This design was run with modified .lib files in place of the original ASAP7 PDK's. Gate delays, capacitances and power were changed (see the excerpt below), so these are not the results of the original ASAP7. The PDK's .lef, .gds and wire RC files are unchanged.

<file path="src/rtl/writeback_arbiter.sv">
// Writeback arbiter: two per-source result FIFOs drained round-robin
// into a single registered register-file write port.
module writeback_arbiter #(
  parameter int FIFO_DEPTH = 2
) (
  input  logic        clk,
  input  logic        reset,
  input  logic        alu_valid,
  output logic        alu_ready,
  input  logic [4:0]  alu_wr_addr,
  input  logic [31:0] alu_result,
  input  logic        ld_valid,
  output logic        ld_ready,
  input  logic [4:0]  ld_wr_addr,
  input  logic [31:0] ld_data,
  output logic        rd_wr_en,
  output logic [4:0]  reg_wr_addr,
  output logic [31:0] reg_wr_data,
  output logic        idle
);

  localparam int PW = $clog2(FIFO_DEPTH);
  localparam int CW = $clog2(FIFO_DEPTH + 1);
  localparam int EW = 37;

  typedef enum logic {
    LG_LD  = 1'b0,
    LG_ALU = 1'b1
  } lg_e;

  logic [EW-1:0] mem [2][FIFO_DEPTH];
  logic [PW-1:0] wp [2];
  logic [PW-1:0] rp [2];
  logic [CW-1:0] cnt [2];
  logic [EW-1:0] wdata [2];
  logic [1:0]    vld;
  logic [1:0]    rdy;
  logic [1:0]    ne;
  logic [1:0]    push;
  logic [1:0]    pop;
  logic [EW-1:0] head;
  lg_e           last_q;

  always_comb begin
    vld      = {ld_valid, alu_valid};
    wdata[0] = {alu_wr_addr, alu_result};
    wdata[1] = {ld_wr_addr, ld_data};
    for (int i = 0; i < 2; i++) begin
      rdy[i]  = cnt[i] != CW'(FIFO_DEPTH);
      ne[i]   = cnt[i] != '0;
      push[i] = vld[i] & rdy[i];
    end
    // On contention the source that lost last time wins
    if (ne[0] && ne[1])
      pop = (last_q == LG_ALU) ? 2'b10 : 2'b01;
    else
      pop = ne;
    head = pop[1] ? mem[1][rp[1]] : mem[0][rp[0]];
  end

  assign alu_ready = rdy[0];
  assign ld_ready  = rdy[1];
  assign idle      = (cnt[0] == '0) && (cnt[1] == '0) && !rd_wr_en;

  always_ff @(posedge clk) begin
    for (int i = 0; i < 2; i++)
      if (push[i])
        mem[i][wp[i]] <= wdata[i];
  end

  always_ff @(posedge clk) begin
    if (reset) begin
      for (int i = 0; i < 2; i++) begin
        wp[i]  <= '0;
        rp[i]  <= '0;
        cnt[i] <= '0;
      end
      last_q      <= LG_LD;
      rd_wr_en    <= 1'b0;
      reg_wr_addr <= '0;
      reg_wr_data <= '0;
    end else begin
      for (int i = 0; i < 2; i++) begin
        if (push[i])
          wp[i] <= wp[i] + PW'(1);
        if (pop[i])
          rp[i] <= rp[i] + PW'(1);
        cnt[i] <= cnt[i] + CW'(push[i]) - CW'(pop[i]);
      end
      if (|pop)
        last_q <= pop[1] ? LG_LD : LG_ALU;
      // x0 entries are popped silently
      if (|pop && head[36:32] != 5'd0) begin
        rd_wr_en    <= 1'b1;
        reg_wr_addr <= head[36:32];
        reg_wr_data <= head[31:0];
      end else begin
        rd_wr_en    <= 1'b0;
        reg_wr_addr <= '0;
        reg_wr_data <= '0;
      end
    end
  end

endmodule

</file>
<file path="config.mk">
export PLATFORM = asap7
export DESIGN_NAME = writeback_arbiter
export DESIGN_NICKNAME = d
export VERILOG_FILES = /design/src/rtl/writeback_arbiter.sv
export SDC_FILE = /design/constraint.sdc
export NUM_CORES = 1
export LEC_CHECK = 0
export ABC_AREA = 0
export BC_NLDM_LIB_FILES = /design/modified/asap7sc7p5t_AO_RVT_FF_nldm_211120.lib /design/modified/asap7sc7p5t_INVBUF_RVT_FF_nldm_220122.lib /design/modified/asap7sc7p5t_OA_RVT_FF_nldm_211120.lib /design/modified/asap7sc7p5t_SIMPLE_RVT_FF_nldm_211120.lib /design/modified/asap7sc7p5t_SEQ_RVT_FF_nldm_220123.lib
export BUFFER_PORTS_ARGS = -buffer_cell BUFx2_ASAP7_75t_R
export CAP_MARGIN = 20
export CORE_UTILIZATION = 60
export CORNER = BC
export CTS_CLUSTER_DIAMETER = 10
export CTS_CLUSTER_SIZE = 30
export DETAILED_ROUTE_END_ITERATION = 10
export GPL_TIMING_DRIVEN = 0
export PLACE_DENSITY = 0.88
export SETUP_SLACK_MARGIN = 5.0
export SYNTH_ARGS = -nofsm -noshare
export SYNTH_HDL_FRONTEND = slang
export SYNTH_SLANG_ARGS = --single-unit
</file>
<file path="constraint.sdc">
# times in ps, capacitances in fF
create_clock -name clk -period 564 [get_ports clk]
set_clock_uncertainty 15 [all_clocks]
set_input_delay 84.6 -clock clk [delete_from_list [all_inputs] [get_ports clk]]
set_output_delay 84.6 -clock clk [all_outputs]
set_load 3 [all_outputs]
</file>
<file path="asap7_excerpts/config.mk">
# From asap7/config.mk (excerpt)
# The design's config.mk overrides what is set with ?=.
export DONT_USE_CELLS          = *x1p*_ASAP7* *xp*_ASAP7*
export DONT_USE_CELLS          += SDF* ICG*
export IO_PLACER_H             ?= M4
export IO_PLACER_V             ?= M5
export PLACE_DENSITY ?= 0.60
export MIN_ROUTING_LAYER       ?= M2
export MIN_CLK_ROUTING_LAYER   ?= M4
export MAX_ROUTING_LAYER       ?= M7
</file>
<file path="asap7_excerpts/tech.lef">
# From asap7/lef/asap7_tech_1x_201209.lef (excerpt)
LAYER M1
  TYPE ROUTING ;
  DIRECTION VERTICAL ;
  PITCH 0.036 ;
  WIDTH 0.018 ;
END M1
LAYER M2
  TYPE ROUTING ;
  DIRECTION HORIZONTAL ;
  WIDTH 0.018 ;
  PITCH 0.045 0.036 ;
END M2
LAYER M3
  TYPE ROUTING ;
  DIRECTION VERTICAL ;
  PITCH 0.036 ;
  WIDTH 0.018 ;
END M3
LAYER M4
  TYPE ROUTING ;
  DIRECTION HORIZONTAL ;
  PITCH 0.048 ;
  WIDTH 0.024 ;
END M4
LAYER M5
  TYPE ROUTING ;
  DIRECTION VERTICAL ;
  PITCH 0.048 ;
  WIDTH 0.024 ;
END M5
LAYER M6
  TYPE ROUTING ;
  DIRECTION HORIZONTAL ;
  PITCH 0.064 ;
  WIDTH 0.032 ;
END M6
LAYER M7
  TYPE ROUTING ;
  DIRECTION VERTICAL ;
  PITCH 0.064 ;
  WIDTH 0.032 ;
  TYPE ROUTING ;
  DIRECTION VERTICAL ;
END M7
# From asap7/lef/asap7sc7p5t_28_R_1x_220121a.lef (excerpt)
SITE asap7sc7p5t
  CLASS CORE ;
  SIZE 0.054 BY 0.270 ;
END asap7sc7p5t
</file>
<file path="asap7_excerpts/setRC.tcl">
# From asap7/setRC.tcl (excerpt)
# Resistance in kohm and capacitance in fF, per um of wire. Final timing uses extracted values instead.
set_layer_rc -layer M2 -resistance 4.62311E-02 -capacitance 1.84542E-01
set_layer_rc -layer M3 -resistance 3.63251E-02 -capacitance 1.53955E-01
set_layer_rc -layer M4 -resistance 2.03083E-02 -capacitance 1.89434E-01
set_layer_rc -layer M5 -resistance 1.93005E-02 -capacitance 1.71593E-01
set_layer_rc -layer M6 -resistance 1.18619E-02 -capacitance 1.76146E-01
set_layer_rc -layer M7 -resistance 1.25311E-02 -capacitance 1.47030E-01
set_wire_rc -signal -resistance 3.23151E-02 -capacitance 1.73323E-01
set_wire_rc -clock -resistance 5.13971E-02 -capacitance 1.44549E-01
</file>
<file path="asap7_excerpts/modified/cells.lib">
/* modified .lib (not the original values) */
/* An excerpt, not the whole library; the values are the modified ones that the flow read. It holds,
   for a selection of cell families, the type with the most total area after synthesis (run 1). It
   also covers part of the worst setup path after synthesis (run 1). Delay tables are given for some
   arcs of that path, cut to the rows and columns near its slews and loads. Where several tables fit
   an arc's edges, the slowest sets its delay; tables that set no delay on this path are left out.
   The other tables are samples, cut to their first index points. Units and nominal conditions, the
   same in each file, are given once. Other cells, attributes and tables are omitted. */
/* /design/modified/asap7sc7p5t_AO_RVT_FF_nldm_211120.lib (modified) */
library (asap7sc7p5t_AO_RVT_FF_nldm_211120) {
  delay_model : table_lookup;
  capacitive_load_unit (1,ff);
  leakage_power_unit : "1pW";
  time_unit : "1ps";
  voltage_unit : "1V";
  nom_voltage : 0.77;
  lu_table_template (delay_template_7x7_x1) {
    variable_1 : input_net_transition;
    variable_2 : total_output_net_capacitance;
  }
  power_lut_template (power_template_7x7_x1) {
    variable_1 : input_transition_time;
    variable_2 : total_output_net_capacitance;
  }
  cell (AO21x1_ASAP7_75t_R) {
    area : 0.08748;
    leakage_power () {
      value : 98.4181;
    }
    pin (Y) {
      direction : output;
      function : "(A1 * A2) + (B)";
      internal_power () {
        related_pin : "B";
        when : "(!A1 * !A2)";
        rise_power (power_template_7x7_x1) {
          index_1 ("5, 10, 20");
          index_2 ("0.72, 1.44");
          values ( \
            "0.214248, 0.224328", \
            "0.203961, 0.212255", \
            "0.197938, 0.205456" \
          );
        }
      }
    }
    pin (A1) {
      direction : input;
      capacitance : 0.651008;
      rise_capacitance : 0.651008;
      fall_capacitance : 0.642177;
    }
    pin (A2) {
      direction : input;
      capacitance : 0.665882;
      rise_capacitance : 0.665882;
      fall_capacitance : 0.665701;
    }
    pin (B) {
      direction : input;
      capacitance : 0.666186;
      rise_capacitance : 0.658159;
      fall_capacitance : 0.666186;
    }
  }
  cell (AO21x2_ASAP7_75t_R) {
    area : 0.10206;
    pin (Y) {
      direction : output;
      function : "(A1 * A2) + (B)";
      timing () {
        related_pin : "B";
        timing_sense : positive_unate;
        timing_type : combinational;
        when : "(!A1 * A2)";
        cell_fall (delay_template_7x7_x1) {
          index_1 ("5, 10");
          index_2 ("1.44, 2.88, 5.76");
          values ( \
            "21.8142, 24.7944, 29.7494", \
            "23.1666, 26.1571, 31.1081" \
          );
        }
      }
    }
    pin (A1) {
      direction : input;
      capacitance : 0.650617;
      rise_capacitance : 0.650617;
      fall_capacitance : 0.643552;
    }
    pin (A2) {
      direction : input;
      capacitance : 0.667336;
      rise_capacitance : 0.667256;
      fall_capacitance : 0.667336;
    }
    pin (B) {
      direction : input;
      capacitance : 0.667602;
      rise_capacitance : 0.660047;
      fall_capacitance : 0.667602;
    }
  }
  cell (AO221x2_ASAP7_75t_R) {
    area : 0.16038;
    pin (Y) {
      direction : output;
      function : "(A1 * A2) + (B1 * B2) + (C)";
      timing () {
        related_pin : "C";
        timing_sense : positive_unate;
        timing_type : combinational;
        when : "(A1 * !A2 * B1 * !B2)";
        cell_fall (delay_template_7x7_x1) {
          index_1 ("5, 10, 20");
          index_2 ("1.44, 2.88, 5.76");
          values ( \
            "30.7277, 34.27, 39.9496", \
            "32.0864, 35.6258, 41.3194", \
            "34.7946, 38.3347, 44.0317" \
          );
        }
      }
    }
    pin (A1) {
      direction : input;
      capacitance : 0.550141;
      rise_capacitance : 0.54253;
      fall_capacitance : 0.550141;
    }
    pin (A2) {
      direction : input;
      capacitance : 0.5139;
      rise_capacitance : 0.5117;
      fall_capacitance : 0.5139;
    }
    pin (B1) {
      direction : input;
      capacitance : 0.59916;
      rise_capacitance : 0.599068;
      fall_capacitance : 0.59916;
    }
    pin (B2) {
      direction : input;
      capacitance : 0.563988;
      rise_capacitance : 0.563988;
      fall_capacitance : 0.559063;
    }
    pin (C) {
      direction : input;
      capacitance : 0.560698;
      rise_capacitance : 0.553037;
      fall_capacitance : 0.560698;
    }
  }
}
/* /design/modified/asap7sc7p5t_INVBUF_RVT_FF_nldm_220122.lib (modified) */
library (asap7sc7p5t_INVBUF_RVT_FF_nldm_211120) {
  lu_table_template (delay_template_7x7_x1) {
    variable_1 : input_net_transition;
    variable_2 : total_output_net_capacitance;
  }
  cell (BUFx2_ASAP7_75t_R) {
    area : 0.0729;
    leakage_power () {
      value : 107.853;
    }
    pin (Y) {
      direction : output;
      function : "A";
    }
    pin (A) {
      direction : input;
      capacitance : 0.490486;
      rise_capacitance : 0.490486;
      fall_capacitance : 0.4902;
    }
  }
  cell (BUFx6f_ASAP7_75t_R) {
    area : 0.1458;
    pin (Y) {
      direction : output;
      function : "A";
      timing () {
        related_pin : "A";
        timing_sense : positive_unate;
        timing_type : combinational;
        cell_fall (delay_template_7x7_x1) {
          index_1 ("10, 20, 40, 80");
          index_2 ("2.88, 5.76, 11.52");
          values ( \
            "10.8257, 12.1371, 14.3735", \
            "13.3169, 14.6486, 16.844", \
            "16.8923, 18.2979, 20.5951", \
            "21.9075, 23.436, 25.9065" \
          );
        }
      }
    }
    pin (A) {
      direction : input;
      capacitance : 1.13319;
      rise_capacitance : 1.13319;
      fall_capacitance : 1.13018;
    }
  }
  cell (INVx1_ASAP7_75t_R) {
    area : 0.04374;
    leakage_power () {
      value : 21.8529;
    }
    pin (Y) {
      direction : output;
      function : "!A";
      timing () {
        related_pin : "A";
        timing_sense : negative_unate;
        timing_type : combinational;
        cell_rise (delay_template_7x7_x1) {
          index_1 ("5, 10, 20");
          index_2 ("0.72, 1.44, 2.88");
          values ( \
            "6.8984, 9.52142, 14.6577", \
            "8.86151, 11.755, 16.8682", \
            "11.6397, 15.4832, 21.5396" \
          );
        }
      }
    }
    pin (A) {
      direction : input;
      capacitance : 0.533298;
      rise_capacitance : 0.533269;
      fall_capacitance : 0.533298;
    }
  }
}
/* /design/modified/asap7sc7p5t_OA_RVT_FF_nldm_211120.lib (modified) */
library (asap7sc7p5t_OA_RVT_FF_nldm_211120) {
  lu_table_template (delay_template_7x7_x1) {
    variable_1 : input_net_transition;
    variable_2 : total_output_net_capacitance;
  }
  power_lut_template (power_template_7x7_x1) {
    variable_1 : input_transition_time;
    variable_2 : total_output_net_capacitance;
  }
  cell (OA211x2_ASAP7_75t_R) {
    area : 0.11664;
    leakage_power () {
      value : 124.153;
    }
    pin (Y) {
      direction : output;
      function : "(A1 * B * C) + (A2 * B * C)";
      timing () {
        related_pin : "B";
        timing_sense : positive_unate;
        timing_type : combinational;
        when : "(A1 * A2 * C)";
        cell_fall (delay_template_7x7_x1) {
          index_1 ("5, 10, 20");
          index_2 ("1.44, 2.88");
          values ( \
            "25.3152, 28.1653", \
            "26.883, 29.7298", \
            "29.9794, 32.8303" \
          );
        }
      }
      internal_power () {
        related_pin : "C";
        when : "(!A1 * A2 * B)";
        rise_power (power_template_7x7_x1) {
          index_1 ("5, 10, 20");
          index_2 ("1.44, 2.88, 5.76");
          values ( \
            "0.35555, 0.364845, 0.379151", \
            "0.352253, 0.361233, 0.375663", \
            "0.348161, 0.355747, 0.360172" \
          );
        }
      }
    }
    pin (A1) {
      direction : input;
      capacitance : 0.514108;
      rise_capacitance : 0.509807;
      fall_capacitance : 0.514108;
    }
    pin (A2) {
      direction : input;
      capacitance : 0.541898;
      rise_capacitance : 0.541564;
      fall_capacitance : 0.541898;
    }
    pin (B) {
      direction : input;
      capacitance : 0.415166;
      rise_capacitance : 0.415166;
      fall_capacitance : 0.408776;
    }
    pin (C) {
      direction : input;
      capacitance : 0.424898;
      rise_capacitance : 0.424898;
      fall_capacitance : 0.417185;
    }
  }
}
/* /design/modified/asap7sc7p5t_SIMPLE_RVT_FF_nldm_211120.lib (modified) */
library (asap7sc7p5t_SIMPLE_RVT_FF_nldm_250407) {
  lu_table_template (delay_template_7x7) {
    variable_1 : input_net_transition;
    variable_2 : total_output_net_capacitance;
  }
  cell (AND2x2_ASAP7_75t_R) {
    area : 0.08748;
    cell_leakage_power : 79.5089;
    leakage_power () {
      value : 79.5089;
    }
    pin (Y) {
      direction : output;
      function : "(A * B)";
    }
    pin (A) {
      direction : input;
      capacitance : 0.537251;
      rise_capacitance : 0.537251;
      fall_capacitance : 0.526524;
    }
    pin (B) {
      direction : input;
      capacitance : 0.54816;
      rise_capacitance : 0.547332;
      fall_capacitance : 0.54816;
    }
  }
  cell (AND2x4_ASAP7_75t_R) {
    area : 0.1458;
    pin (Y) {
      direction : output;
      function : "(A * B)";
      timing () {
        related_pin : "B";
        timing_sense : positive_unate;
        timing_type : combinational;
        cell_fall (delay_template_7x7) {
          index_1 ("10, 20, 40, 80");
          index_2 ("2.88, 5.76");
          values ( \
            "13.8544, 15.8942", \
            "16.7305, 18.77", \
            "21.0188, 23.1696", \
            "27.0715, 29.389" \
          );
        }
      }
    }
    pin (A) {
      direction : input;
      capacitance : 1.07188;
      rise_capacitance : 1.07188;
      fall_capacitance : 1.0504;
    }
    pin (B) {
      direction : input;
      capacitance : 1.03293;
      rise_capacitance : 1.0311;
      fall_capacitance : 1.03293;
    }
  }
  cell (NAND2x1_ASAP7_75t_R) {
    area : 0.08748;
    cell_leakage_power : 94.9296;
    leakage_power () {
      value : 94.9296;
    }
    pin (Y) {
      direction : output;
      function : "(!A) + (!B)";
      timing () {
        related_pin : "A";
        timing_sense : negative_unate;
        timing_type : combinational;
        cell_rise (delay_template_7x7) {
          index_1 ("5, 10");
          index_2 ("0.72, 1.44, 2.88");
          values ( \
            "5.73866, 7.22033, 10.1005", \
            "6.95155, 8.44207, 11.3418" \
          );
        }
      }
    }
    pin (A) {
      direction : input;
      capacitance : 0.992662;
      rise_capacitance : 0.992662;
      fall_capacitance : 0.961685;
    }
    pin (B) {
      direction : input;
      capacitance : 0.994106;
      rise_capacitance : 0.992625;
      fall_capacitance : 0.994106;
    }
  }
  cell (NOR2x1_ASAP7_75t_R) {
    area : 0.08748;
    cell_leakage_power : 37.6158;
    leakage_power () {
      value : 37.6158;
    }
    pin (Y) {
      direction : output;
      function : "(!A * !B)";
      timing () {
        related_pin : "A";
        timing_sense : negative_unate;
        timing_type : combinational;
        cell_rise (delay_template_7x7) {
          index_1 ("5, 10, 20");
          index_2 ("0.72, 1.44");
          values ( \
            "8.78647, 11.2328", \
            "10.3647, 12.8891", \
            "12.398, 15.4077" \
          );
        }
      }
    }
    pin (A) {
      direction : input;
      capacitance : 0.893341;
      rise_capacitance : 0.863255;
      fall_capacitance : 0.893341;
    }
    pin (B) {
      direction : input;
      capacitance : 0.905436;
      rise_capacitance : 0.905436;
      fall_capacitance : 0.903829;
    }
  }
  cell (OR2x4_ASAP7_75t_R) {
    area : 0.11664;
    cell_leakage_power : 223.658;
    leakage_power () {
      value : 223.658;
    }
    pin (Y) {
      direction : output;
      function : "(A) + (B)";
      timing () {
        related_pin : "A";
        timing_sense : positive_unate;
        timing_type : combinational;
        cell_rise (delay_template_7x7) {
          index_1 ("5, 10, 20");
          index_2 ("2.88, 5.76, 11.52");
          values ( \
            "23.4911, 26.7713, 32.3106", \
            "25.4225, 28.7059, 34.2375", \
            "29.2998, 32.5799, 38.1108" \
          );
        }
      }
    }
    pin (A) {
      direction : input;
      capacitance : 0.550095;
      rise_capacitance : 0.538353;
      fall_capacitance : 0.550095;
    }
    pin (B) {
      direction : input;
      capacitance : 0.549046;
      rise_capacitance : 0.549046;
      fall_capacitance : 0.548494;
    }
  }
  cell (XNOR2x2_ASAP7_75t_R) {
    area : 0.16038;
    cell_leakage_power : 94.1626;
    leakage_power () {
      value : 94.1626;
    }
    pin (Y) {
      direction : output;
      function : "(A * B) + (!A * !B)";
      timing () {
        related_pin : "A";
        timing_sense : non_unate;
        timing_type : combinational;
        cell_rise (delay_template_7x7) {
          index_1 ("5, 10");
          index_2 ("1.44, 2.88, 5.76");
          values ( \
            "14.9294, 16.5619, 19.4929", \
            "15.7613, 17.3977, 20.3257" \
          );
        }
      }
    }
    pin (A) {
      direction : input;
      capacitance : 0.909082;
      rise_capacitance : 0.903697;
      fall_capacitance : 0.909082;
    }
    pin (B) {
      direction : input;
      capacitance : 0.852046;
      rise_capacitance : 0.852046;
      fall_capacitance : 0.771302;
    }
  }
}
/* /design/modified/asap7sc7p5t_SEQ_RVT_FF_nldm_220123.lib (modified) */
library (asap7sc7p5t_SEQ_RVT_FF_nldm_220123) {
  lu_table_template (delay_template_7x7) {
    variable_1 : input_net_transition;
    variable_2 : total_output_net_capacitance;
  }
  power_lut_template (passive_power_template_7x1) {
    variable_1 : input_transition_time;
  }
  cell (DFFHQNx1_ASAP7_75t_R) {
    area : 0.2916;
    leakage_power () {
      value : 111.517;
    }
    pin (QN) {
      direction : output;
      function : "IQN";
      timing () {
        related_pin : "CLK";
        timing_sense : non_unate;
        timing_type : rising_edge;
        cell_fall (delay_template_7x7) {
          index_1 ("5, 10");
          index_2 ("2.88, 5.76");
          values ( \
            "39.4872, 47.9042", \
            "40.9402, 49.3563" \
          );
        }
      }
    }
    pin (CLK) {
      direction : input;
      capacitance : 0.52201;
      rise_capacitance : 0.517449;
      fall_capacitance : 0.52201;
      internal_power () {
        when : "(!D * !QN)";
        fall_power (passive_power_template_7x1) {
          index_1 ("5, 10");
          values ( \
            "1.03651, 1.02815" \
          );
        }
      }
    }
    pin (D) {
      direction : input;
      capacitance : 0.62135;
      rise_capacitance : 0.62135;
      fall_capacitance : 0.619256;
    }
    ff (IQN,IQNN) {
      clocked_on : "CLK";
      next_state : "!D";
    }
  }
}
</file>
# results with the modified .lib
## Word level (Yosys, flattened, before mapping)

Memories as Yosys holds them, arrays and structs flattened.
Cells that the tools add are included.

| storage, ports and cells | value |
|---|---|
| memories | 4 |
| logic and storage cells | 89 |
| bits in writable memories | 156 |
| input port bits | 78 |
| flip-flop bits (word level) | 39 |

| cells by class | value |
|---|---|
| bitwise operators | 13 |
| reductions and logical operators | 14 |
| equal/unequal tests | 2 |
| $lt $le $gt $ge | 6 |
| muxes and demuxes | 38 |
| $add $sub $neg | 8 |

Memory list:

| memory | depth | bits a word | rd ports | clocked after memory_dff | write ports | line | source |
|---|---|---|---|---|---|---|---|
| mem | 2 | 74 | 2 | 0 | 2 | 31 | `logic [EW-1:0] mem [2][FIFO_DEPTH];` |
| cnt | 2 | 2 | 2 | 0 | 2 | 34 | `logic [CW-1:0] cnt [2];` |
| rp | 2 | 1 | 2 | 0 | 2 | 33 | `logic [PW-1:0] rp [2];` |
| wp | 2 | 1 | 2 | 0 | 2 | 32 | `logic [PW-1:0] wp [2];` |

Operators by type and width:

| operator | number |
|---|---|
| $mux W37 | 9 |
| $mux W74 | 2 |
| $demux W37 S1 | 2 |
| $mux W1 | 21 |
| $ge A2 B2 Y1 const B | 4 |
| $mux W2 | 4 |
| $not A1 Y2 | 4 |
| $logic_and A1 B1 Y1 | 6 |
| $or A1 B1 Y1 | 6 |
| $reduce_bool A5 Y1 | 1 |
| $add A1 B1 Y1 const B | 4 |
| $add A2 B1 Y2 | 2 |
| $logic_not A2 Y1 | 2 |
| $lt A2 B1 Y1 const B | 2 |
| $ne A2 B2 Y1 const B | 2 |
| $reduce_bool A2 Y1 | 2 |
| $reduce_or A2 Y1 | 2 |
| $sub A2 B1 Y2 | 2 |
| $and A1 B1 Y1 | 2 |
| $logic_not A1 Y1 | 1 |
| $not A1 Y1 | 1 |

## Logic depth before layout (Yosys ltp)

Gate-level depths: netlist (run 1).

| depth | value |
|---|---|
| word-level depth | 9 |
| depth in mapped cells | 8 |

## Worst setup path before layout (run 1)

No wires, ideal clock.

| path | value |
|---|---|
| kind | reg2reg |
| from | memory cnt[0][2] in the netlist's numbering |
| to | register reg_wr_data[0] |
| stages on the path, launching flop included | 7 |
| path slack | 342.1 ps |
| clock period less this slack | 221.9 ps |
| arrival time | 197.4 ps |
| data required time | 539.5 ps |
| cell sequence | DFFHQNx1 > AND2x4 > AO21x2 > OA211x2 > AO221x2 > BUFx6f > OA211x2 |

RTL lines:

| element | line | source |
|---|---|---|
| start, declared | 34 |  |
| end signal, assigned | 96 | `reg_wr_data <= head[31:0];` |
| end, declared | 18 | `output logic [31:0] reg_wr_data,` |

## Cells and area after synthesis (run 1), for the excerpt's cell types

Cells by type:

| cell type | number | area of all instances (sq um) |
|---|---|---|
| DFFHQNx1 | 195 | 56.862 |
| AO21x1 | 155 | 13.559 |
| OA211x2 | 106 | 12.364 |
| NOR2x1 | 118 | 10.323 |
| NAND2x1 | 76 | 6.648 |
| INVx1 | 116 | 5.074 |
| AND2x2 | 45 | 3.937 |
| BUFx2 | 54 | 3.937 |
| BUFx6f | 4 | 0.583 |
| OR2x4 | 2 | 0.233 |
| AO221x2 | 1 | 0.160 |
| XNOR2x2 | 1 | 0.160 |
| AND2x4 | 1 | 0.146 |
| AO21x2 | 1 | 0.102 |
| types not in the excerpt (15) | 43 | 4.330 |
| all cells | 918 | 118.419 |

## Slew, load and delay along the worst setup path after synthesis (run 1)

No wires, ideal clock.

| launch | value |
|---|---|
| kind | reg2reg |
| launch clock arrival | 0.0 ps |

Arc by arc:

| cell type | pins | transitions | slew at the input (ps) | load capacitance (fF) | arc delay (ps) |
|---|---|---|---|---|---|
| DFFHQNx1 | CLK to QN | rise to fall | 0.0 | 4.78 | 43.6 |
| AND2x4 | B to Y | fall to fall | 32.0 | 4.04 | 20.1 |
| AO21x2 | B to Y | fall to fall | 8.5 | 3.92 | 27.5 |
| OA211x2 | B to Y | fall to fall | 16.9 | 1.23 | 28.6 |
| AO221x2 | C to Y | fall to fall | 10.6 | 4.63 | 39.2 |
| BUFx6f | A to Y | fall to fall | 22.1 | 4.21 | 14.3 |
| OA211x2 | B to Y | fall to fall | 6.0 | 0.62 | 24.0 |

| at the end point | value |
|---|---|
| arrival time | 197.4 ps |
| data required time | 539.5 ps |
| path slack | 342.1 ps |

# results with the modified .lib
==> results by group, run 1 <==
Status
  – Status: complete, no violations

Floorplanning
  – Core footprint: a little under 200 sq um
  – DIE HEIGHT: about 16 um
  – Row count: 51
  – Ports: between 100 and 150
  – Die area: approximately 260 sq um
  – Chip width: 16.0 um
  – Initial Util: around three fifths

Synth
  – Distinct cells, synth: 29
  – Synth area leaders: DFFHQNx1, AO21x1, OA211x2
  – Top FF cell, synth: DFFHQNx1
  – Post-synthesis sequential area ratio: about half
  – Biggest area consumer among synthesized cells: DFFHQNx1
  – Async SR Flop Fraction: 0%
  – Synthesized area: about 120 sq um
  – Synthesis-stage register bit count: about 200
  – Cell count after synthesis: 918
  – Post-synth top area share: between 40% and 50%
  – Yosys warning count: 1
  – Post-synth net total: about 1000
  – Post-synthesis average cell area: approximately 0.13 sq um

Drt
  – Final WL: around 2.3 mm
  – Via/cell ratio: between 7 and 8
  – DR DRC count: 0
  – Final ANT Viol Nets: 0
  – Routed via count: ~8.2k
  – Routed len/inst: ~2 um
  – Initial DRC count: 215
  – TritonRoute pass-1 iters: 4

Setup path
  – Critical path class: flop to output port
  – Maximum fanout along the worst path: 7
  – CP required: between 400 and 500 ps
  – Arr. time, crit path: 167 ps
  – CP endpoint: idle
  – CP startpoint: cnt[0][2]$_SDFF_PP0_
  – Critical Path End Type: output port
  – R2r endpoint: reg_wr_data[31]$_SDFF_PP0_
  – FF-to-FF Start: cnt[0][2]$_SDFF_PP0_
  – Worst r2r path cells: 6
  – R2R Setup Slk: ~320 ps
  – Crit path launch type: flop

Clocking
  – Num CTS Buffers: 17
  – Clock transition at path regs: approximately 11 ps
  – Clk root buf: BUFx4
  – Htree depth: 4
  – Max clock buf depth: 2
  – Cts hold-fix bufs: 0
  – CTS resizes: 0
  – CTS tree: done
  – Clk sink count: 195
  – Setup bufs post-CTS: 0
  – Clk Latency, worst-skew pair: 49 ps

Global route
  – Gr ovfl total: 0
  – Pin count of the biggest net entering global routing: 17
  – M3 GRT Util: between 20% and 30%
  – GR Layer Usage M4: under 10%
  – Global-route wire length before repair: about 3.7 mm
  – GR peak layer: M2
  – Vias in the first global route: approximately 7.6k
  – GRT Overall Usage: between 10% and 20%
  – GR Util M2: between 20 and 30%

Power
  – Leak pwr: ~0.080 uW
  – IR drop worst, VDD: roughly 3.7 mV
  – Pwr Density: 13700 mW/mm^2

Finish
  – Filler cells: between 1k and 1.5k
  – Share of cells above drive strength 1: between 30% and 40%
  – Final Net Count: 1131
  – Core Util, Final: 70.1%
  – Area grow syn2layout: 14.0%
  – Antenna diodes: 0

STA
  – Setup_tns: 0 ps
  – Final Hold Fails: 0
  – RSZ-0062 raised after global routing: no
  – Period minus WS final: 267 ps
  – Slew headroom: approximately 83%
  – Tcrit/Tclk final: between 40% and 50%
  – Final Max Slew Viols: 0
  – Fmax: between 3000 and 4000 MHz
  – Slew @ Worst Pin: roughly 56 ps
  – Setup-failing EPs final: 0

Placement
  – Gp weighted congestion: approximately 0.57
  – Post-DP HPWL: 1.76 mm
  – Port-buffer cells: roughly 120

Hold path
  – Type of the tightest min-delay check: input pin to flop

Job
  – Max cap viols: 0
## through the flow
step | worst slack (ps) | power [uW] | area (sq um) | instances | hold WS [ps]
after floorplan | 342 | 1410 | 118 | 918 | 32.4
after global placement | 321 | 1470 | 130 | 1136 | 33.2
after detailed placement | 321 | 1470 | 130 | 1136 | 33.4
after CTS | 297 | 1850 | 135 | 1168 | 32.4
after global routing | 290 | 1890 | 135 | 1168 | 32.1
final | 297 | 1850 | 135 | 1168 | 33.9
## metal layers
| metal | wire length [um] | share of wire (%) |
|---|---|---|
| M4 | 261 | 11 |
| M6 | 0 | 0 |
| M5 | 77 | 3.3 |
| M7 | 0 | 0 |
| M2 | 901 | 38 |
| M3 | 1110 | 47 |
## worst min path at each step
stage	start	end	slack (ps)	cells after the start
floorplan	mem[0][37]$_DFFE_PP_	mem[0][37]$_DFFE_PP_	32	2
global placement	mem[0][62]$_DFFE_PP_	mem[0][62]$_DFFE_PP_	33	2
detailed placement	mem[0][66]$_DFFE_PP_	mem[0][66]$_DFFE_PP_	33	2
CTS	reset	wp[0][0]$_SDFFCE_PN0P_	32	2
global route	reset	wp[0][0]$_SDFFCE_PN0P_	32	2
finish	reset	wp[0][0]$_SDFFCE_PN0P_	34	2
## critical path, cell delays in order, from the launching register on
cell      delay, ps
DFFHQNx1         50
AND2x4           21
AND3x1           20
AND2x2           15
BUFx2            13
## final cells by class
class	count	area, sq um	area share (%)
buffer	65	5.16	3.82
clock buffer	17	3.37	2.50
clock inverter	15	1.76	1.31
inverter	118	5.21	3.86
multi-input combinational	540	51.2	37.9
sequential	195	56.9	42.1
tap	102	2.97	2.20
timing repair buffer	116	8.46	6.26
## power by group
part           switching [uW]  total, uW  internal [uW]
combinational             162        447            284
clock                     195        397            202
sequential               58.5       1010            951
## cells in the final DEF (no fill, tap or decap), types with 2 or more instances in the layout
cell / count
NAND2x1: 76
OA211x2: 106
OA21x2: 8
INVx2: 3
AND2x2: 45
OAI21x1: 2
INVx3: 3
AND3x1: 8
INVx5: 4
NOR2x1: 118
INVx4: 4
OR2x4: 2
BUFx3: 6
AO21x1: 155
BUFx2: 170
AND5x1: 2
BUFx6f: 4
BUFx10: 16
OR3x1: 2
CKINVDCx6p67: 2
DFFHQNx1: 195
AOI21x1: 7
INVx1: 117
## sequential cells by signal, indices dropped and copies added (netlist names)
register,count
mem,148
reg_wr_data,32
reg_wr_addr,5
cnt,4
rp,2
wp,2
last_q,1
rd_wr_en,1
## Yosys cell counts (2+ instances only)
cell,instances
OA21x2,8
BUFx6f,4
NOR2x1,118
OR2x4,2
INVx1,116
AOI21x1,7
OA211x2,106
NAND2x1,76
AO21x1,155
OR3x1,2
AND5x1,2
BUFx2,54
AND3x1,8
AND2x2,45
OAI21x1,2
DFFHQNx1,195
BUFx3,6
## kinds of logic (layout without fill, tap and decap cells)
kind of cell / count (synthesis) / after routing / share of synthesized area [%]
buffers and inverters: 183 / 331 / 8.75
DFF: 195 / 195 / 48.0
xor gates and xnor gates: 1 / 1 / 0.135
and+or+nand+nor: 258 / 258 / 19.3
AOI/OAI and AO/OA: 281 / 281 / 23.8
No activity file was read; power rests on OpenSTA's default activity.
==> inputs of run 2 (changes only) <==
--- a/config.mk
+++ b/config.mk
@@ -5,17 +5,17 @@
 export SDC_FILE = /design/constraint.sdc
 export NUM_CORES = 1
 export LEC_CHECK = 0
-export ABC_AREA = 0
+export ABC_AREA = 1
 export BC_NLDM_LIB_FILES = /design/modified/asap7sc7p5t_AO_RVT_FF_nldm_211120.lib /design/modified/asap7sc7p5t_INVBUF_RVT_FF_nldm_220122.lib /design/modified/asap7sc7p5t_OA_RVT_FF_nldm_211120.lib /design/modified/asap7sc7p5t_SIMPLE_RVT_FF_nldm_211120.lib /design/modified/asap7sc7p5t_SEQ_RVT_FF_nldm_220123.lib
 export BUFFER_PORTS_ARGS = -buffer_cell BUFx2_ASAP7_75t_R
 export CAP_MARGIN = 20
-export CORE_UTILIZATION = 60
+export CORE_UTILIZATION = 59
 export CORNER = BC
 export CTS_CLUSTER_DIAMETER = 10
 export CTS_CLUSTER_SIZE = 30
 export DETAILED_ROUTE_END_ITERATION = 10
 export GPL_TIMING_DRIVEN = 0
-export PLACE_DENSITY = 0.88
+export PLACE_DENSITY = 0.86
 export SETUP_SLACK_MARGIN = 5.0
 export SYNTH_ARGS = -nofsm -noshare
 export SYNTH_HDL_FRONTEND = slang
==> constraint.sdc (replaced) <==
# times in ps, capacitances in fF
create_clock -name clk -period 264 [get_ports clk]
set_clock_uncertainty 15 [all_clocks]
set_input_delay 39.6 -clock clk [delete_from_list [all_inputs] [get_ports clk]]
set_output_delay 39.6 -clock clk [all_outputs]
set_load 3 [all_outputs]
# results with the modified .lib
==> run 2 against run 1 <==
Against the previous run: largest cell class unchanged; area after synthesis grew 8.9%; flip-flop and latch count stayed put; wire length increased by 12%; final cell count rose by 26%; register-to-register slack got worse by 280 ps; highest routed layer unchanged.
==> results by group, run 2 <==
Setup path
  – Worst r2r path cells: 10
  – Arr. time, crit path: between 200 and 300 ps
  – FF-to-FF Start: cnt[0][0]$_SDFF_PP0_
  – CP required: 294 ps
  – Critical path class: flop to flop
  – CP startpoint: cnt[0][0]$_SDFF_PP0_
  – CP endpoint: reg_wr_data[17]$_SDFF_PP0_
  – R2R Setup Slk: 43 ps
  – Maximum fanout along the worst path: 10
  – R2r endpoint: reg_wr_data[17]$_SDFF_PP0_
  – Critical Path End Type: flop
  – Crit path launch type: flop

Floorplanning
  – Chip width: ~17 um
  – Ports: ~120
  – Die area: 282 sq um
  – Initial Util: between 50% and 60%
  – Row count: 54
  – Core footprint: around 210 sq um
  – DIE HEIGHT: ~17 um

Finish
  – Final Net Count: around 1.4k
  – Commonest non-fill, non-tap cell in the layout: BUFx2
  – Commonest non-fill, non-tap cells in the layout: BUFx2, INVx1, DFFHQNx1
  – Max reg flops: 148
  – Finished Cell Area: 154 sq um
  – Area grow syn2layout: 19.4%
  – Filler cells: between 1k and 1.5k
  – Antenna diodes: 0
  – Layout Cells excl Fill: roughly 1.5k
  – Share of cells above drive strength 1: between 20% and 30%

Drt
  – Final ANT Viol Nets: 0
  – Routed via count: ~9.5k
  – Via/cell ratio: between 6 and 7
  – Initial DRC count: ~130
  – Top routing layer used: M5
  – TritonRoute pass-1 iters: 4
  – M2 WL: approximately 950 um
  – DR DRC count: 0
  – Final WL: between 2 and 3 mm
  – Routed wl M3: roughly 1.3 mm
  – M4 wire length: around 270 um
  – Routed len/inst: ~1.8 um

STA
  – Setup_tns: 0 ps
  – Final Hold Fails: 0
  – Fmax: 4530 MHz
  – Setup-failing EPs final: 0
  – Post-route worst setup slack: about 43 ps
  – RSZ-0062 raised after global routing: no
  – Final Max Slew Viols: 0
  – Tcrit/Tclk final: 83.6%
  – Slew headroom: 72.2%
  – Fin Hold WS: 1.94 ps
  – Slew @ Worst Pin: around 89 ps
  – Period minus WS final: around 220 ps

Power
  – Pwr Density: roughly 40000 mW/mm^2
  – Leak pwr: approximately 0.09 uW
  – IR drop worst, VDD: approximately 11 mV

Placement
  – Total placed instance area: 141 sq um
  – Post-DP HPWL: roughly 1.9 mm
  – Gp weighted congestion: 0.562
  – Post-Place Setup Slack: just under 40 ps
  – Port-buffer cells: between 100 and 150
  – Placed Cells: about 1.3k

Synth
  – Post-synth top area share: between 40% and 50%
  – Post-synth net total: 1182
  – Cell count after synthesis: 1104
  – Commonest cells post-synth: INVx1, DFFHQNx1, AO21x1
  – Main combinational cell family by area after synthesis: simple AND/OR/NAND/NOR gates
  – Yosys warning count: 1
  – Synthesis-stage register bit count: 195
  – Most frequent cell after synthesis: INVx1
  – Simple-gate share of the synthesized area: about a quarter
  – Biggest area consumer among synthesized cells: DFFHQNx1
  – Synth area leaders: DFFHQNx1, AO21x1, NAND2x1
  – Post-synthesis average cell area: approximately 0.12 sq um
  – Synthesized area: ~130 sq um
  – Compound-Gate Fraction of Synth Area: between 10% and 20%
  – Top FF cell, synth: DFFHQNx1
  – Adder-cell share of the synthesized area: 0%
  – Post-synthesis sequential area ratio: ~44%
  – Xor-xnor portion of the synthesized cell area: less than 1%
  – Async SR Flop Fraction: 0%
  – Distinct cells, synth: 21

Global route
  – Global-route wire length before repair: ~4 mm
  – Gr ovfl total: 0
  – Vias in the first global route: just under 9k
  – GRT Overall Usage: about 11%
  – Pin count of the biggest net entering global routing: 17

Clocking
  – Max clock buf depth: 2
  – Clk Latency, worst-skew pair: ~48 ps
  – CTS tree: done
  – Num CTS Buffers: 17
  – Clk sink count: just under 200
  – Htree depth: 4
  – CTS resizes: 0
  – Clk root buf: BUFx4
  – Setup bufs post-CTS: 0
  – Clock transition at path regs: 12 ps

Job
  – Max cap viols: 0

Hold path
  – Hold path start: ld_data[16]
  – Type of the tightest min-delay check: input pin to flop

Status
  – Status: complete, no violations
[run 2: cell types whose count changed after synthesis, sizes merged, moves of 39 or more]
| cell | previous run | this run |
|---|---|---|
| NOR2 | 118 | 68 |
| AND2 | 46 | 1 |
| OA21 | 8 | 47 |
| OA211 | 106 | 0 |
| INV | 118 | 232 |
| AND3 | 8 | 105 |
| NAND2 | 77 | 161 |
[run 2: power by group]
part | switching, uW | internal [uW] | total [uW]
Sequential | 165 | 2560 | 2730
Clock | 420 | 434 | 853
Combinational | 1170 | 1440 | 2620
Total | 1760 | 4440 | 6200
[run 2: timing repair]
item	CTS	global route
hold endpoints to repair	69	38
hold buffers	77	29
endpoints found under the setup margin	0	0
[run 2: critical path, stage by stage (launching register included)]
cell and delay (ps):
DFFHQNx1 47, NAND2x2 17, NAND2x2 11, NAND2x2 11, BUFx6f 15, NAND2x1 6, NAND2x1 10, NAND3x1 6
OAI21x1 34, BUFx6f 24, NOR2x2 10
[run 2: worst min-delay path by stage]
stage | endpoint | depth (start not counted) | slack (ps)
2_1_floorplan | mem[0][0]$_DFFE_PP_ | 2 | 25
3_3_place_gp | mem[0][2]$_DFFE_PP_ | 2 | 25
3_5_place_dp | mem[0][2]$_DFFE_PP_ | 2 | 25
4_1_cts | mem[0][11]$_DFFE_PP_ | 3 | 0.07
5_1_grt | mem[0][127]$_DFFE_PP_ | 3 | 0.2
6_report | mem[0][127]$_DFFE_PP_ | 3 | 2
[run 2: cell families after synthesis]
family | after synthesis
buf+inv | 300
xor+xnor | 3
flops | 195
compound gates | 262
simple gates | 344
[run 2: area by class of cell]
type	instances	area, sq um	share of cell area (%)
buffer	68	5.29	3.44
clock buffer	17	3.37	2.19
clock inverter	15	2.14	1.39
inverter	232	10.2	6.63
multi-input combinational	609	56.5	36.7
sequential	195	56.9	36.9
tap	108	3.15	2.05
timing repair buffer	224	16.3	10.6
[run 2: routing by layer]
metal | vias to the layer above | track usage [%]
M6 | 0 | 0
M3 | 654 | 23.6
M5 | 0 | 3.49
M7 | - | 0
M4 | 101 | 2.35
M2 | 4887 | 25.5
M1 | 3884 | -
[run 2: metrics by stage]
| stage | power [uW] | utilization, % |
|---|---|---|
| floorplan | 5010 | - |
| global route | 6340 | 71.6 |
| detailed placement | 5340 | 65.4 |
| global placement | 5310 | 65.4 |
| finish | 6200 | 71.6 |
| CTS | 6190 | 70.6 |
==> inputs of run 3 (changes only) <==
==> constraint.sdc (replaced) <==
# times in ps, capacitances in fF
create_clock -name clk -period 218 [get_ports clk]
set_clock_uncertainty 15 [all_clocks]
set_input_delay 32.7 -clock clk [delete_from_list [all_inputs] [get_ports clk]]
set_output_delay 32.7 -clock clk [all_outputs]
set_load 3 [all_outputs]
# results with the modified .lib
==> run 3 against run 2 <==
Against the previous run: design area increased by 2.2%; global-route usage rose by 0.35 points; largest power group unchanged; count of clock-buffer cells in the layout did not move; sequential share of layout area fell by 0.80 points; setup slack worse by 36 ps; via count grew 3.1%; sequential power increased by 21%; largest cell class unchanged; die area unchanged; power rose by 22%; combinational power grew 23%; flip-flop and latch count did not move; hold slack improved by 0.35 ps; critical path type unchanged.
==> results by group, run 3 (synthesis gave the netlist of run 2 again) <==
Clocking
  – Num CTS Buffers: 17
  – Max clock buf depth: 2
  – Clk sink count: just under 200
  – Clk Latency, worst-skew pair: just under 50 ps
  – Htree depth: 4
  – Clk root buf: BUFx4
  – Clock transition at path regs: 12 ps
  – CTS tree: done

Hold path
  – WHS Endpoint: mem[0][30]$_DFFE_PP_
  – Type of the tightest min-delay check: input pin to flop
  – Hold path start: alu_result[30]
  – Worst Hold Path Cells: 4

Setup path
  – CP required: 239 ps
  – Worst r2r path cells: 8
  – Crit path launch type: flop
  – Critical Path End Type: flop
  – Worst Path Buf+Inv: 4
  – Crit-path max cell delay: ~44 ps
  – R2r endpoint: mem[0][97]$_DFFE_PP_
  – Maximum fanout along the worst path: 10
  – CP top delay family: buffers and inverters
  – Most common cell on crit path: NAND2x1
  – Slowest CP cell: DFFHQNx1
  – FF-to-FF Start: cnt[0][3]$_SDFF_PP0_
  – CP startpoint: cnt[0][3]$_SDFF_PP0_
  – Critical-path cell list: INVx2 -> NAND2x1 -> NAND2x1 -> INVx3 -> BUFx2 -> NAND2x1 -> BUFx2 -> AO21x1
  – Critical path class: flop to flop
  – R2R Setup Slk: between 6 and 7 ps
  – Arr. time, crit path: about 230 ps

STA
  – Tcrit/Tclk final: 96.8%
  – Setup-failing EPs final: 0
  – Fin Hold WS: ~2.3 ps
  – RSZ-0062 raised after global routing: yes
  – Slew headroom: between 70% and 80%
  – Slew @ Worst Pin: 85.7 ps
  – Final Max Slew Viols: 0
  – Final Hold Fails: 0
  – Period minus WS final: between 200 and 250 ps
  – Fmax: ~4700 MHz

Global route
  – Vias in the first global route: 8992
  – Gr ovfl total: 0
  – Global-route wire length before repair: between 4 and 5 mm
  – Pin count of the biggest net entering global routing: 17
  – GRT Overall Usage: a little under an eighth

Job
  – Max cap viols: 0

Placement
  – Total placed instance area: 141 sq um
  – Gp weighted congestion: about 0.56
  – Port-buffer cells: about 120
  – Post-DP HPWL: roughly 1.9 mm

Status
  – Status: complete, no violations

Finish
  – Commonest non-fill, non-tap cell in the layout: BUFx2
  – Area grow syn2layout: 22.1%
  – Commonest non-fill, non-tap cells in the layout: BUFx2, INVx1, DFFHQNx1
  – Multi-input gate area: 56.5 sq um
  – Register Area: 56.9 sq um
  – Filler cells: 1026
  – Final Net Count: approximately 1.5k
  – Finished Cell Area: about 160 sq um
  – Max reg flops: around 150
  – Share of cells above drive strength 1: around 31%
  – Antenna diodes: 0

Floorplanning
  – Ports: 119
  – Initial Util: between 50% and 60%
  – DIE HEIGHT: 16.8 um
  – Die area: between 200 and 300 sq um
  – Row count: 54
  – Core footprint: around 210 sq um
  – Chip width: around 17 um

Drt
  – Initial DRC count: 197
  – Routed via count: 9817
  – Via/cell ratio: around 6.5
  – DR DRC count: 0
  – Routed len/inst: about 1.8 um
  – Final ANT Viol Nets: 0
  – Final WL: roughly 2.7 mm
  – TritonRoute pass-1 iters: 4

Power
  – IR drop worst, VDD: roughly 13 mV
  – Leak pwr: a little over 0.09 uW
  – Pwr Density: about 48000 mW/mm^2
[run 3: area by class of cell]
cell class,count,area share (%)
timing repair buffer,268,12.5
inverter,232,6.51
clock buffer,17,2.14
tap,108,2.00
sequential,195,36.2
clock inverter,15,1.36
buffer,68,3.39
multi-input combinational,609,35.9
[run 3: where the power goes]
part	internal (uW)	leakage (uW)	switching (uW)	total [uW]
combinational	1780	0.0665	1430	3220
clock	525	0.00465	506	1030
sequential	3110	0.0224	201	3310
[run 3: how the worst max path moves through the flow]
stage                     cells after the start  slack [ps]                    endpoint
after CTS                                     9           5  reg_wr_data[12]$_SDFF_PP0_
final                                         8           7        mem[0][97]$_DFFE_PP_
after global routing                          8           4        mem[0][90]$_DFFE_PP_
after detailed placement                     10          -7  reg_wr_data[17]$_SDFF_PP0_
after floorplan                              10          20  reg_wr_data[10]$_SDFF_PP0_
after global placement                       10          -4  reg_wr_data[18]$_SDFF_PP0_
[run 3: worst register-to-register path: stages (launching register included)]
cell and delay [ps]:
DFFHQNx1 44, INVx2 16, NAND2x1 9, NAND2x1 16
INVx3 16, BUFx2 21, NAND2x1 16, BUFx2 22
AO21x1 23
[run 3: routing by layer]
layer  up-vias  routed length, um  global-route usage (%)
M1        3972                  -                       -
M2        5099                999                    26.4
M3         648               1350                    24.5
M4          98                270                    2.43
M5           0                 86                    3.14
M6           0                  0                       0
M7           -                  0                       0
[run 3: through the flow]
| stage | worst slack, ps | std cells | total power (uW) | setup TNS, ps | util [%] |
|---|---|---|---|---|---|
| finish | 6.99 | 1512 | 7560 | 0 | 73.2 |
| global route | 3.75 | 1512 | 7730 | 0 | 73.2 |
| CTS | 5.45 | 1487 | 7530 | 0 | 72.3 |
| detailed placement | -6.82 | 1330 | 6470 | -59.1 | 65.4 |
| global placement | -4.46 | 1330 | 6430 | -33.7 | 65.4 |
| floorplan | 20.0 | 1104 | 6070 | 0 | - |
[run 3: what timing repair did]
action                                  in CTS  in global routing
hold buffers                               122                 22
pin swaps                                    1                  0
cloned                                       0                  0
endpoints found under the setup margin      30                 68
hold endpoints to repair                   153                 32
resized for setup                            2                  4
setup buffers                                3                  3
